$ cat src/rtl/sram_port_arb.sv
// Single-port SRAM arbiter: CPU has default priority, USB wins after STARVE_LIMIT denied cycles.
// Grant is combinational (access completes in grant cycle); CPU read data returns two cycles after grant.
module sram_port_arb #(
  parameter int AW           = 17,
  parameter int DW           = 64,
  parameter int STARVE_LIMIT = 4
) (
  input  logic          cpu_clk,
  input  logic          rstb,
  input  logic          usb_cen,
  input  logic [7:0]    usb_wen,
  input  logic [AW-1:0] usb_a,
  input  logic [DW-1:0] usb_d,
  output logic          usb_ready,
  output logic [DW-1:0] usb_q,
  input  logic          cpu_cen,
  input  logic [7:0]    cpu_wen,
  input  logic [AW-1:0] cpu_a,
  input  logic [DW-1:0] cpu_d,
  output logic          cpu_wait,
  output logic [DW-1:0] cpu_rdata,
  output logic          cpu_rvalid,
  output logic [15:0]   usb_gnt_cnt,
  input  logic          cnt_clr,
  output logic          mem_cen,
  output logic [7:0]    mem_wen,
  output logic [AW-1:0] mem_a,
  output logic [DW-1:0] mem_d,
  input  logic [DW-1:0] mem_q
);

  typedef enum logic {NORMAL, USB_PRIO} arb_state_t;
  typedef enum logic [1:0] {OWN_NONE, OWN_CPU, OWN_USB} owner_t;

  localparam logic [3:0] LIMIT = 4'(STARVE_LIMIT);

  arb_state_t state;
  logic [3:0] starve_cnt;
  owner_t     rd_owner;

  logic usb_req, cpu_req, usb_prio;
  logic usb_gnt, cpu_gnt;

  assign usb_req  = ~usb_cen;
  assign cpu_req  = ~cpu_cen;
  assign usb_prio = (state == USB_PRIO);

  // Reset forces the grant off so the macro never sees a stray access.
  always_comb begin
    usb_gnt = 1'b0;
    cpu_gnt = 1'b0;
    if (rstb) begin
      if (usb_prio && usb_req) usb_gnt = 1'b1;
      else if (cpu_req)        cpu_gnt = 1'b1;
      else if (usb_req)        usb_gnt = 1'b1;
    end
  end

  always_comb begin
    mem_cen = 1'b1;
    mem_wen = 8'hff;
    mem_a   = '0;
    mem_d   = '0;
    if (usb_gnt) begin
      mem_cen = usb_cen;
      mem_wen = usb_wen;
      mem_a   = usb_a;
      mem_d   = usb_d;
    end else if (cpu_gnt) begin
      mem_cen = cpu_cen;
      mem_wen = cpu_wen;
      mem_a   = cpu_a;
      mem_d   = cpu_d;
    end
  end

  assign usb_ready = usb_gnt;
  assign cpu_wait  = cpu_req & ~cpu_gnt & rstb;
  assign usb_q     = mem_q;

  always_ff @(posedge cpu_clk or negedge rstb) begin
    if (!rstb) begin
      state      <= NORMAL;
      starve_cnt <= 4'd0;
    end else begin
      case (state)
        NORMAL: begin
          if (usb_req && !usb_gnt) begin
            if (4'(starve_cnt + 4'd1) == LIMIT) begin
              state      <= USB_PRIO;
              starve_cnt <= 4'd0;
            end else begin
              starve_cnt <= 4'(starve_cnt + 4'd1);
            end
          end else begin
            starve_cnt <= 4'd0;
          end
        end
        USB_PRIO: begin
          // Leaves on the USB grant, or when USB drops its request.
          if (usb_gnt || !usb_req) state <= NORMAL;
          starve_cnt <= 4'd0;
        end
        default: begin
          state      <= NORMAL;
          starve_cnt <= 4'd0;
        end
      endcase
    end
  end

  always_ff @(posedge cpu_clk or negedge rstb) begin
    if (!rstb) begin
      rd_owner   <= OWN_NONE;
      cpu_rdata  <= '0;
      cpu_rvalid <= 1'b0;
    end else begin
      if (cpu_gnt && cpu_wen == 8'hff)      rd_owner <= OWN_CPU;
      else if (usb_gnt && usb_wen == 8'hff) rd_owner <= OWN_USB;
      else                                  rd_owner <= OWN_NONE;

      if (rd_owner == OWN_CPU) begin
        cpu_rdata  <= mem_q;
        cpu_rvalid <= 1'b1;
      end else begin
        cpu_rvalid <= 1'b0;
      end
    end
  end

  always_ff @(posedge cpu_clk or negedge rstb) begin
    if (!rstb) begin
      usb_gnt_cnt <= 16'd0;
    end else if (cnt_clr) begin
      usb_gnt_cnt <= 16'd0;
    end else if (usb_gnt && usb_gnt_cnt != 16'hffff) begin
      usb_gnt_cnt <= usb_gnt_cnt + 16'd1;
    end
  end

endmodule

$ cat config.mk
export PLATFORM = ihp-sg13g2
export DESIGN_NAME = sram_port_arb
export DESIGN_NICKNAME = d
export VERILOG_FILES = /design/src/rtl/sram_port_arb.sv
export SDC_FILE = /design/constraint.sdc
export NUM_CORES = 1
export LEC_CHECK = 0
export BUFFER_PORTS_ARGS = -buffer_cell sg13g2_buf_1
export CAP_MARGIN = 25
export CELL_PAD_IN_SITES_DETAIL_PLACEMENT = 1
export CELL_PAD_IN_SITES_GLOBAL_PLACEMENT = 1
export CORE_ASPECT_RATIO = 0.75
export CORE_MARGIN = 20
export CORE_UTILIZATION = 31
export DETAILED_ROUTE_END_ITERATION = 10
export GPL_TIMING_DRIVEN = 0
export PLACE_DENSITY_LB_ADDON = 0.1
export SLEW_MARGIN = 20
export SYNTH_ARGS = -nofsm -noshare
export SYNTH_HDL_FRONTEND = slang
export SYNTH_SLANG_ARGS = --single-unit
$ cat constraint.sdc
create_clock -name cpu_clk -period 2.81 [get_ports cpu_clk]
set_input_delay 0.4215 -clock cpu_clk [delete_from_list [all_inputs] [get_ports cpu_clk]]
set_output_delay 0.4215 -clock cpu_clk [all_outputs]
set_load 0.05 [all_outputs]
# Word-level counts from Yosys, hierarchy flattened
# Cells that the tools add are included.
# totals
word_cells	54
ff_bits	88
in_bits	247
# op_classes
addsub	2
n_reduce_logical	8
n_bitwise	6
muxes	27
n_eq_ne	5
# ops
operator	n
$mux W64	2
$mux W17	2
$mux W16	2
$add A16 B1 Y16 const B	1
$eq A8 B8 Y1 const B	2
$mux W8	2
$ne A16 B16 Y1 const B	1
$mux W1	13
$mux W4	2
$pmux W4 S2	1
$logic_and A1 B1 Y1	5
$add A4 B1 Y4 const B	1
$eq A4 B3 Y1 const B	1
$mux W2	2
$not A1 Y1	4
$and A1 B1 Y1	2
$eq A2 B1 Y1 const B	1
$pmux W1 S2	1
$reduce_bool A2 Y1	1
$logic_not A1 Y1	1
$logic_or A1 B1 Y1	1

# Logic depth before layout (Yosys ltp)
# Gate-level depths: netlist of the first run.
# logic_depth
ltp_word	8
depth_mapped	9
depth_no_buf	5

# Least setup slack after synthesis of the first run
# OpenSTA, ideal clock, no wires.
# synth_timing
path_type	in2out
start	input port usb_cen
end	output port mem_wen[0]
stages	7
slack_ns	1.030
arrival_ns	1.358
path_cell_list	buf_2 nor2b_2 nand2_2 inv_4 buf_4 buf_2 a22oi_1
# synth_between
word_cells_on_any_way	10
# synth_lines
element	line_no	source
from (decl)	10	input logic usb_cen,
$mux W1 or $not A1 Y1 (tied branches)	55, 44	
$mux W1 or $logic_and A1 B1 Y1 (tied branches)	54, 53	
$mux W1 *	53	if (usb_prio && usb_req) usb_gnt = 1'b1;
$mux W1 *	52	if (rstb) begin
via usb_ready	14	output logic usb_ready,
$mux W8 *	64	if (usb_gnt) begin
to (decl)	26	output logic [7:0] mem_wen,
# The timed path passes the listed nets; every way through them passes the cells marked *.

# Final worst setup path of the first run
# layout_timing
start	input port rstb
end	output port mem_wen[7]
# layout_between
elab_chain_cells	3
word_cells_on_any_way	4
# layout_rtl
element	line_no	source
from (decl)	9	input logic rstb,
$mux W1	52	
$mux W8	69	end else if (cpu_gnt) begin
$mux W8 *	64	
# Mark *: on every way between the ends. The rest lies on a longest branch, timed or not.

==> results.txt, run 1 <==
- The initial antenna violation count is 0.
- The first global-routing pass estimated 53.3 mm of wire.
- After detailed routing, the number of remaining DRC violations is 0.
- Summed over all layers, the global routing overflow is 0.
* Peak ir drop on the vdd network: 5.72 mV
- Failing checks: max-fanout violations
- 484 I/O pins were placed.
- Cell area after layout: 13500 sq um
- After the first detailed-routing iteration, the DRC count stood at 267.
- Count of antenna-violating nets left after detailed routing: 0
- The mapped netlist covers 8890 sq um.
* Total number of placement rows: 38
- For this run, the share of the core covered by cells in the final layout is 48.4%.
* First drt pass iteration count: 4
- The total area inside the core boundary comes to 28000 sq um.
* Combinational fraction of design power: 16.7%
- Vias post-DR: 5865
* Worst Tran Pin Value: 0.383 ns
* Non-filler cells, final: 1102
- Worst Path Class, Setup: input port to output pin
- Worst skew pair latency: 0.30 ns
* Syn_area_per_cell: 16.1 sq um
- Detailed-placement wirelength estimate: 35.0 mm
- Worst Setup Start Kind: input port
* TritonCTS clock tree: built
* Die span in x: 236 um
- Input and output buffers added on the ports amount to 481.
- Pin count of the biggest net entering global routing: 17
- Leading cell types in the layout, fill and taps excluded: sg13g2_buf_1 (583), sg13g2_inv_1 (111), sg13g2_dfrbpq_1 (88)
- Setup violations remaining at the end of the flow were counted as 0.
- The number of nets handed over by synthesis was 799.
- Power spread over the standard cell area amounts to 267 nW/um^2.
- CTS Hold Bufs: 0
* Maximum fanout count along the critical path: 8
- Post-CTS setup buffer count: 0
- The tree is rooted in a sg13g2_buf_8.
- H-tree lvl count: 4
- After clock tree synthesis, the clock-pin slew on the worst setup and hold paths is 0.03 ns.
* Syn Inst Count: 552
* Min-Delay Path Class: input port to flop
- The flow ran to the end, but the final reports show violations.
* Int Pwr: 0.00276 W
* Post-route setup TNS: 0 ns
- For the worst setup path, the data arrival time is 2.25 ns.
* Register area share after synthesis: 48.5%
- Summed over all cells, the static leakage comes to 858 nW.
- At the end of the flow, the number of nets in the layout was 1343.
- STA classifies the critical path endpoint as an output pin.
- For this floorplan the total number of well-tap instances is 0.
- CTS max path bufs: 2
* Total clock buffers created by CTS: 17
- The synthesized netlist contains 29 unique library cells.
* Max Cap Viol: 0
- The initial utilization of the core area, before any placement, comes to 31.7%.
* Power spent charging and discharging nets: 0.000849 W
* Final critical path time including I/O delays and setup: 2.67 ns
- Clock skew on the completed layout was measured at 0.0134 ns.
- Vert. Die Dim: 187 um
- Counting every sink on the clock net gives 88.
- Number of warnings issued by yosys: 1
- The number of antenna diodes in the final layout is 0.
* Synthesis-to-finish area growth: 52.4%
- Number of max-slew violations in the final report: 0
* Area after detailed placement: 12700 sq um
- Timing would allow up to 375 MHz.
- Number of hold violations in the final report: 0
- Aggregate routed wire length: 39.1 mm
- Overall routing resource usage: 11.4%
- Most common cell after layout, fill and taps aside: sg13g2_buf_1
* Clock group share of total power: 35.0%
* Routed wire per std cell: 35.5 um
* Post-placement setup slack: -0.257 ns
* GPL Wtd Cong: 0.654
- Total instance count after detailed placement: 1077
- The final critical path takes up 94.9% of the cycle.
- The floorplan step defined a die boundary enclosing 44000 sq um.
- Fraction of final layout cells sized beyond drive strength 1: 6.08%
* Switching share of total power: 23.5%
- Using the TritonRoute via totals, the vias-per-cell ratio works out to 5.32.
* Via count of the first global-routing pass: 6334
- Counting flops and latches in the post-synthesis netlist gives 88.
- In this run, flip-flops and latches consume 48.2% of the power.
- RSZ-0062 raised after global routing: no
* Number of max-fanout violations in the final report: 1
- Slew Limit Headroom: 84.7%
- Worst EP required: 2.39 ns
* Setup WS post-layout: 0.143 ns
critical path: stages:
cell and delay [ns]:
sg13g2_buf_1 0.12, sg13g2_buf_4 0.17, sg13g2_buf_1 0.16, sg13g2_buf_4 0.17
sg13g2_nor2b_2 0.16, sg13g2_nand2_2 0.15, sg13g2_inv_4 0.08, sg13g2_buf_4 0.11
sg13g2_buf_2 0.13, sg13g2_buf_2 0.11, sg13g2_buf_1 0.18, sg13g2_a22oi_1 0.13
sg13g2_buf_2 0.16
flip-flops by register name, summed over array words and instances (netlist names):
| name | flops |
|---|---|
| usb_gnt_cnt | 16 |
| state | 1 |
| starve_cnt | 4 |
| cpu_rdata | 64 |
| cpu_rvalid | 1 |
| rd_owner | 2 |
worst paths after layout:
path                            startpoint              end  slack [ns]  depth (start not counted)
min reg2reg                usb_gnt_cnt[15]  usb_gnt_cnt[15]        0.31                          2
max reg2reg                          state    starve_cnt[2]        1.43                         10
max                                   rstb       mem_wen[7]        0.14                         13
max in group asynchronous             rstb    cpu_rdata[55]        1.73                          4
min in group asynchronous             rstb     cpu_rdata[8]        0.54                          2
min                                usb_cen            state        0.26                          2
stage by stage:
stage               total power, W  hold slack [ns]
floorplan                  0.00212            0.278
CTS                        0.00364            0.255
global placement           0.00235            0.299
global route               0.00372            0.266
detailed placement         0.00236            0.308
finish                     0.00361            0.263
what timing repair did:
action,in CTS,in global routing
resized for setup,25,3
setup endpoints to repair,25,22
pin swaps,0,1
endpoints found under the hold margin,0,0
cells by family after synthesis:
| family | Yosys count | synth area share [%] |
|---|---|---|
| simple gates | 82 | 9.21 |
| flops | 88 | 48.5 |
| xor+xnor | 2 | 0.327 |
| compound gates | 110 | 13.1 |
| mux | 67 | 13.7 |
| buf+inv | 203 | 15.2 |
cell usage after synthesis, drive strengths merged:
library cell	n	area share, %
a21oi	15	1.5
o21ai	7	0.71
buf	99	8.7
nor2b	8	0.86
nand2b	3	0.31
nand2	12	1.0
nor3	15	1.8
a22oi	86	11
nand4	9	1.1
a221oi	2	0.33
nor4	9	1.3
or2	2	0.22
mux2	67	14
dfrbpq	88	49
inv	104	6.4
nor2	10	0.82
nand3	8	0.82
and4	4	0.65
xnor2	2	0.33
or3	2	0.29
layer usage:
| metal | wire, um | vias up | share of wire, % | track usage (%) |
|---|---|---|---|---|
| Metal4 | 1010 | 0 | 2.6 | 0.255 |
| Metal1 | - | 2983 | - | - |
| Metal3 | 18300 | 82 | 47 | 18.8 |
| Metal5 | 0 | - | 0 | 0 |
| Metal2 | 19800 | 2800 | 51 | 27.6 |
final cells by class:
class	count	area, sq um
Sequential cell	88	4310
Fill cell	2117	14400
Buffer	99	777
Inverter	104	572
Multi-Input combinational cell	261	3230
Clock inverter	8	43.5
Clock buffer	17	749
Timing Repair Buffer	525	3870
power by group through the flow:
stage	Combinational, W	Clock (W)	Sequential (W)
detailed placement	0.000600	0	0.00176
finish	0.000604	0.00126	0.00174
global route	0.000643	0.00133	0.00174
CTS	0.000608	0.00129	0.00174
floorplan	0.000321	0	0.00180
global placement	0.000584	0	0.00176
No activity file was read; power rests on OpenSTA's default activity.
==> inputs of run 2 (changes only) <==
--- a/config.mk
+++ b/config.mk
@@ -15,6 +15,7 @@
 export DETAILED_ROUTE_END_ITERATION = 10
 export GPL_TIMING_DRIVEN = 0
 export PLACE_DENSITY_LB_ADDON = 0.1
+export RECOVER_POWER = 100
 export SLEW_MARGIN = 20
 export SYNTH_ARGS = -nofsm -noshare
 export SYNTH_HDL_FRONTEND = slang
==> run 2 against run 1 <==
The run still ends with max-fanout violations unresolved; global-route usage unchanged; routed wire length about the same; worst hold slack worse by 0.00061 ns; critical path depth unchanged; total power about the same; fmax up 0.92%.
==> results.txt, run 2 (same netlist as run 1, synthesis figures left out) <==
- Result of the run: complete, but fails checks (unchanged).
- Failing checks: max-fanout violations (unchanged).
- The cts-stage hold buffer count came to 0 (unchanged).
- The final estimated routing congestion in global placement came to 0.654 (unchanged).
- The y dimension of the die came to 187 um (unchanged).
- The max capacitance violation total was 0 (unchanged).
- The number of flip-flops in the largest register was 64 (unchanged).
- The detailed-route via count is 5855 (was 5865).
- Register area: 4310 sq um (unchanged)
- RSZ-0062 raised after global routing: no (unchanged).
- Number of max-slew violations in the final report: 0 (unchanged)
- WL Metal3: 18.2 mm (was 18.3 mm)
* Filler Cells Inserted: 2121 (was 2117)
- The DRC violation total after the first TritonRoute iteration is 254 (was 267).
- Peak ir drop on the vdd network: 5.72 mV (about the same)
- Tightest hold margin: 0.262 ns (was 0.263 ns)
- The number of setup buffers added after CTS was 0 (unchanged).
* Crit path buf inv count: 10 (unchanged)
- The die outline width is 236 um (unchanged).
- The maximum clock skew at final layout is 0.0133 ns (was 0.0134 ns).
- Well tap count: 0 (unchanged)
- The die outline area is 44000 sq um (unchanged).
- The count of nets after finishing was 1343 (unchanged).
- Total DRC errors in the routed layout: 0 (unchanged)
- The total of buffers placed on input and output ports was 481 (unchanged).
- Number of max-fanout violations in the final report: 1 (unchanged)
* Number of hold violations in the final report: 0 (unchanged)
- Count of antenna-violating nets left after detailed routing: 0 (unchanged)
- The critical setup path kind is input port to output pin (unchanged).
* Area of the multi-input gates: 3200 sq um (was 3230 sq um)
* CTS max path bufs: 2 (unchanged)
* Via count of the first global-routing pass: 6334 (unchanged)
- The least setup slack across all paths after layout came to 0.167 ns (was 0.143 ns).
- Overall power consumption: 0.00361 W (about the same)
- Cell family contributing the most delay on the critical path: buffers and inverters (unchanged)
- Slew Limit Headroom: 83.9% (was 84.7%)
- Type of element capturing the critical path: output pin (unchanged)
* Power Dens Cells: 267 nW/um^2 (about the same)
- Number of inserted diodes: 0 (unchanged)
- Total instance count after detailed placement: 1077 (unchanged)
- The initial antenna violation count was 0 (unchanged).
- Largest registers in the final layout: cpu_rdata x64, usb_gnt_cnt x16, starve_cnt x4 (unchanged).
- The global-route wire length before repair is 53.3 mm (unchanged).
- The maximum number of pins on one net before global-route repair was 17 (unchanged).
* Clock slew at the register clock pins of the worst setup and hold paths: 0.03 ns (about the same)
- The minimum setup slack after placement is -0.257 ns (unchanged).
- Static power due to leakage: 859 nW (was 858 nW)
- The slew at the pin with the worst max-slew slack is 0.405 ns (was 0.383 ns).
- The global route total overflow is 0 (unchanged).
- Final core area utilization: 48.3% (was 48.4%)
- The register bank with the most flops was cpu_rdata (unchanged).
- Initial Utilization: 31.7% (unchanged)
- The final clock period utilization by the worst path is 94.1% (was 94.9%).
* Timing-limited maximum frequency: 378 MHz (was 375 MHz)
- Total clock buffers created by CTS: 17 (unchanged)
* H-tree lvl count: 4 (unchanged)
* First drt pass iteration count: 4 (unchanged)
* Most common cell after layout, fill and taps aside: sg13g2_buf_1 (unchanged)
- The layout overhead on the synthesized area was 52.1% (was 52.4%).
- Cell breakdown of the critical path: buf_1, buf_4, buf_1, buf_4, nor2b_2, nand2_2, inv_4, buf_4, buf_2, buf_2, buf_1, a22oi_1, buf_2 (unchanged).
- Routed wire per std cell: 35.5 um (about the same)
* Count of boundary I/O pins: 484 (unchanged)
* Fraction of final layout cells sized beyond drive strength 1: 5.35% (was 6.08%)
* Leading cell types in the layout, fill and taps excluded: sg13g2_buf_1 (588), sg13g2_inv_1 (111), sg13g2_dfrbpq_1 (88) (was sg13g2_buf_1 (583), sg13g2_inv_1 (111), sg13g2_dfrbpq_1 (88))
- The worst hold path class is input port to flop (unchanged).
- The mean number of vias per cell is 5.31 (was 5.32).
- Worst EP required: 2.39 ns (about the same)
* Non-filler cells, final: 1102 (unchanged)
- Total number of clock tree sinks: 88 (unchanged)
- The area of the placeable core is 28000 sq um (unchanged).
- The minimum clock period after layout was 2.64 ns (was 2.67 ns).
- The wire length on Metal2 came to 19.7 mm (was 19.8 mm).
* Slowest cell delay on critical path: 0.18 ns (about the same)
- Worst Setup Start Kind: input port (unchanged)
- Cell with the largest stage delay on the worst path: sg13g2_buf_1 (unchanged)
- TritonCTS clock tree: built (unchanged)
- The clock insertion delay at the later pin of the skew report is 0.30 ns (about the same).
- The final count of negative-setup-slack endpoints was 0 (unchanged).
- Clock Root Buffer: sg13g2_buf_8 (unchanged)
- Worst Path Arrival: 2.22 ns (was 2.25 ns)
- Total number of placement rows: 38 (unchanged)
- The estimated wirelength of the detail-placed design came to 35.0 mm (unchanged).
- The detailed-routed wire length on Metal4 was 1.18 mm (was 1.01 mm).
- Overall routing resource usage: 11.4% (unchanged)
- The biggest fanout along the worst timing path was 8 (unchanged).
- The total length of routed wires was 39.1 mm (about the same).
[run 2: cell count changes in the layout (fill, tap and decap cells not counted)]
cell,change
sg13g2_nor4_1,+1
sg13g2_buf_2,-5
sg13g2_buf_1,+5
sg13g2_nor4_2,-1
sg13g2_nor3_1,+2
sg13g2_nor3_2,-2
[run 2: metrics by stage]
stage	cell area, sq um	setup TNS, ns
floorplan	8890	0
global placement	12400	-126.82
detailed placement	12700	-5.27
CTS	13500	0
global route	13500	0
finish	13500	0
[run 2: layer usage]
layer | vias up | share of wire (%) | track usage (%)
Metal1 | 2984 | - | -
Metal2 | 2784 | 50 | 27.6
Metal3 | 87 | 47 | 18.8
Metal4 | 0 | 3.0 | 0.255
Metal5 | - | 0 | 0
[run 2: final cells by class]
type,instances,share of cell area (%)
flip-flops and latches,88,31.9
repair buffers,525,28.6
multi-input cells,261,23.7
plain buffers,99,5.68
clock buffers,17,5.55
inverters,104,4.23
clock inverters,8,0.322
[run 2: worst paths after layout]
kind | depth (start not counted) | from | slack (ns) | end
setup / recovery | 13 | rstb | 0.17 | mem_wen[7]
hold / removal | 2 | usb_cen | 0.26 | state
setup reg to reg | 6 | rd_owner[0] | 1.42 | cpu_rdata[26]
hold reg to reg | 2 | usb_gnt_cnt[8] | 0.31 | usb_gnt_cnt[8]
max in group asynchronous | 4 | rstb | 1.72 | cpu_rdata[28]
min in group asynchronous | 2 | rstb | 0.54 | cpu_rdata[8]
[run 2: timing repair]
item / in CTS / in global routing
pin swaps: 0 / 1
gates resized for setup: 25 / 3
setup endpoints to repair: 25 / 22
[run 2: power breakdown]
group / total (W) / switching (W) / internal [W]
sequential: 0.00174 / 0.00000956 / 0.00173
clock: 0.00127 / 0.000406 / 0.000860
combinational: 0.000603 / 0.000434 / 0.000168
total: 0.00361 / 0.000849 / 0.00276
[run 2: worst reg2reg max path, stage delays in order, from the launching register on]
cell	delay, ns
sg13g2_dfrbpq_1	0.17
sg13g2_nor2b_1	0.11
sg13g2_buf_1	0.13
sg13g2_buf_1	0.23
sg13g2_buf_1	0.19
sg13g2_buf_1	0.24
sg13g2_mux2_1	0.21
==> inputs of run 3 (changes only) <==
==> constraint.sdc (replaced) <==
create_clock -name cpu_clk -period 2.81 [get_ports cpu_clk]
set_input_delay 0.281 -clock cpu_clk [delete_from_list [all_inputs] [get_ports cpu_clk]]
set_output_delay 0.281 -clock cpu_clk [all_outputs]
set_load 0.05 [all_outputs]
==> run 3 against run 2 <==
The flow still finishes with violations (max-fanout violations); worst setup slack better by 0.039 ns; critical endpoint is now mem_d[47]; largest power group unchanged; combinational power down 1%; global-route usage about the same; first-iteration DRC count shrank 9.4%; die area unchanged; critical path depth is 1 higher; clock power barely moved; fmax up 1.5%.
==> results.txt, run 3 (same netlist as run 1, synthesis figures left out) <==
- Detailed Route Iter0 Violations: 230 (was 254)
- The mean number of vias per cell is 5.32 (was 5.31).
- The number of nets still failing antenna checks after routing was 0 (unchanged).
- Failing checks: max-fanout violations (unchanged).
- Worst EP required: 2.53 ns (was 2.39 ns)
* Routed wire per std cell: 35.4 um (was 35.5 um)
- The power per cell area is 268 nW/um^2 (was 267 nW/um^2).
* Filler Cells Inserted: 2122 (was 2121)
- The estimated wirelength of the detail-placed design was 35.0 mm (unchanged).
- Well tap count: 0 (unchanged)
- Cell area after layout: 13500 sq um (about the same)
- The element type at the critical path start is an input port (unchanged).
- The endpoint type of the worst setup path was an output pin (unchanged).
- The detailed-router iteration count before antenna repair came to 4 (unchanged).
* Register bank with the most flops: cpu_rdata (unchanged)
* Overflow left after global routing: 0 (unchanged)
* Timing-limited maximum frequency: 384 MHz (was 378 MHz)
- Max Cap Viol: 0 (unchanged)
* Count of boundary I/O pins: 484 (unchanged)
- Area after detailed placement: 12700 sq um (unchanged)
- The final count of negative-setup-slack endpoints is 0 (unchanged).
- The maximum clock skew at final layout came to 0.0133 ns (about the same).
* CTS Hold Bufs: 0 (unchanged)
* Standard cell core area: 28000 sq um (unchanged)
- In this design, the critical path's most frequently occurring cell is sg13g2_buf_1.
- The number of max-fanout violations in the final report came to 1 (unchanged).
- Cell breakdown of the critical path: buf_1, buf_2, buf_1, buf_2, nor2b_2, nand2_2, inv_4, buf_4, buf_1, buf_1, buf_1, a22oi_1, inv_1, buf_1 (was buf_1, buf_4, buf_1, buf_4, nor2b_2, nand2_2, inv_4, buf_4, buf_2, buf_2, buf_1, a22oi_1, buf_2)
- Int Pwr: 0.00276 W (about the same)
* Slowest cell delay on critical path: 0.21 ns (was 0.18 ns)
- The minimum clock period after layout is 2.60 ns (was 2.64 ns).
- Peak ir drop on the vdd network: 5.72 mV (about the same)
* Worst Path Arrival: 2.32 ns (was 2.22 ns)
* RSZ-0062 raised after global routing: no (unchanged)
* CTS max path bufs: 2 (unchanged)
- Final clock period utilization by the worst path: 92.7% (was 94.1%)
- The net switching share of the total power came to 23.5% (about the same).
- The share of final-layout standard cells stronger than drive strength 1 came to 3.18% (was 5.35%).
* TritonCTS clock tree: built (unchanged)
- Aggregate routed wire length: 39.1 mm (about the same)
* Maximum fanout count along the critical path: 8 (unchanged)
- The slew at the pin with the worst max-slew slack came to 0.410 ns (was 0.405 ns).
- Buffers added on ports: 481 (unchanged)
- Number of hold violations in the final report: 0 (unchanged)
- Worst Path Class, Setup: input port to output pin (unchanged)
* Wire length of the first global-routing pass: 53.3 mm (about the same)
- The final-layout worst hold slack came to 0.122 ns (was 0.262 ns).
* Most common cell after layout, fill and taps aside: sg13g2_buf_1 (unchanged)
- Number of resized instances in the post-cts repair step: 0 (was 25)
- The final estimated routing congestion in global placement was 0.654 (unchanged).
* Power spent charging and discharging nets: 0.000849 W (about the same)
- Clock group share of total power: 35.1% (about the same)
- The post-detailed-route DRC marker count came to 0 (unchanged).
- The number of setup buffers added after CTS is 0 (unchanged).
* Setup slack of the most critical reg-to-reg path: 1.36 ns (was 1.42 ns)
* Worst skew pair latency: 0.30 ns (about the same)
- The die outline area came to 44000 sq um (unchanged).
- Slew Limit Headroom: 83.6% (was 83.9%)
* Total number of clock tree sinks: 88 (unchanged)
- The critical path startpoint is rstb (unchanged).
- The critical path buffer and inverter count is 11 (was 10).
- Clock Root Buffer: sg13g2_buf_8 (unchanged)
- Total number of placement rows: 38 (unchanged)
* Die span in x: 236 um (unchanged)
- Combinational fraction of design power: 16.6% (was 16.7%)
* Vert. Die Dim: 187 um (unchanged)
- Number of inserted diodes: 0 (unchanged)
- Initial Utilization: 31.7% (unchanged)
* Number of nets in the layout: 1343 (unchanged)
- The total leakage power is 861 nW (was 859 nW).
- The number of flip-flops in the largest register was 64 (unchanged).
* Number of max-slew violations in the final report: 0 (unchanged)
* Cell with the largest stage delay on the worst path: sg13g2_buf_1 (unchanged)
- Pin count of the biggest net entering global routing: 17 (unchanged)
- The detailed-route via count was 5860 (was 5855).
* Clock slew at the register clock pins of the worst setup and hold paths: 0.03 ns (about the same)
- The worst hold path class is input port to flop (unchanged).
* Overall routing resource usage: 11.4% (about the same)
- The cell class contributing the biggest share of worst-path delay is buffers and inverters (unchanged).
- The clock buffer count from CTS came to 17 (unchanged).
- Startpoint of the worst-slack reg-to-reg timing path: state (was rd_owner[0])
- Leading cell types in the layout, fill and taps excluded: sg13g2_buf_1 (612), sg13g2_inv_1 (111), sg13g2_dfrbpq_1 (88) (was sg13g2_buf_1 (588), sg13g2_inv_1 (111), sg13g2_dfrbpq_1 (88)).
* Largest registers in the final layout: cpu_rdata x64, usb_gnt_cnt x16, starve_cnt x4 (unchanged)
- Number of antenna violations at the first check in global routing: 0 (unchanged)
- Result of the run: complete, but fails checks (unchanged)
- Synthesis-to-finish area growth: 51.4% (was 52.1%)
- The power share of the sequential group is 48.3% (was 48.2%).
- The number of global-route vias before repair was 6343 (was 6334).
- Hold Startpoint: usb_cen (unchanged)
- H-tree lvl count: 4 (unchanged)
==> run 3: cell types whose count changed in the layout (fill, tap and decap cells not counted) <==
cell / delta
sg13g2_buf_2: -22
sg13g2_buf_1: +24
sg13g2_buf_4: -2
==> run 3: cell type report <==
cell class              count  area [sq um]  area share (%)
plain buffers              99           767            5.70
clock inverters             8          43.5           0.324
inverters                 104           572            4.25
flip-flops and latches     88          4310            32.0
repair buffers            525          3810            28.3
multi-input cells         261          3200            23.8
clock buffers              17           749            5.57
==> run 3: power by group through the flow <==
stage / registers [W] / logic, W / clock network, W
3_3_place_gp: 0.00176 / 0.000584 / 0
3_5_place_dp: 0.00176 / 0.000600 / 0
5_1_grt: 0.00174 / 0.000637 / 0.00133
2_1_floorplan: 0.00180 / 0.000321 / 0
6_report: 0.00174 / 0.000597 / 0.00127
4_1_cts: 0.00174 / 0.000602 / 0.00129
==> run 3: per-layer routing <==
| layer | up-vias | track usage (%) | wire length, um |
|---|---|---|---|
| Metal3 | 82 | 18.9 | 18300 |
| Metal5 | - | 0 | 0 |
| Metal2 | 2793 | 27.6 | 19600 |
| Metal4 | 0 | 0.255 | 1180 |
| Metal1 | 2985 | - | - |
==> run 3: worst paths after layout <==
kind,cells past startpoint,to
worst max-delay path,14,mem_d[47]
worst min-delay path,2,state
worst max register to register,10,starve_cnt[2]
worst min register to register,2,usb_gnt_cnt[15]
max in group asynchronous,4,cpu_rdata[28]
min in group asynchronous,2,cpu_rdata[8]
==> run 3: per-stage QoR <==
step / worst slack [ns] / power (W) / std cells / utilization (%) / TNS, ns
after global routing: 0.0280 / 0.00371 / 1102 / 48.1 / 0
final: 0.206 / 0.00361 / 1102 / 48.1 / 0
after detailed placement: 0.0239 / 0.00236 / 1077 / 45.4 / 0
after global placement: -0.990 / 0.00235 / 1033 / 44.2 / -94.59
after CTS: 0.00469 / 0.00363 / 1102 / 48.2 / 0
after floorplan: 1.31 / 0.00212 / 552 / - / 0
==> run 3: worst reg2reg max path: stages (launching register included) <==
cell             delay (ns)
sg13g2_dfrbpq_1        0.17
sg13g2_buf_4           0.10
sg13g2_or2_1           0.08
sg13g2_buf_2           0.09
sg13g2_nand2_2         0.13
sg13g2_inv_4           0.08
sg13g2_buf_4           0.11
sg13g2_buf_1           0.17
sg13g2_buf_1           0.13
sg13g2_buf_1           0.19
sg13g2_nor4_1          0.08
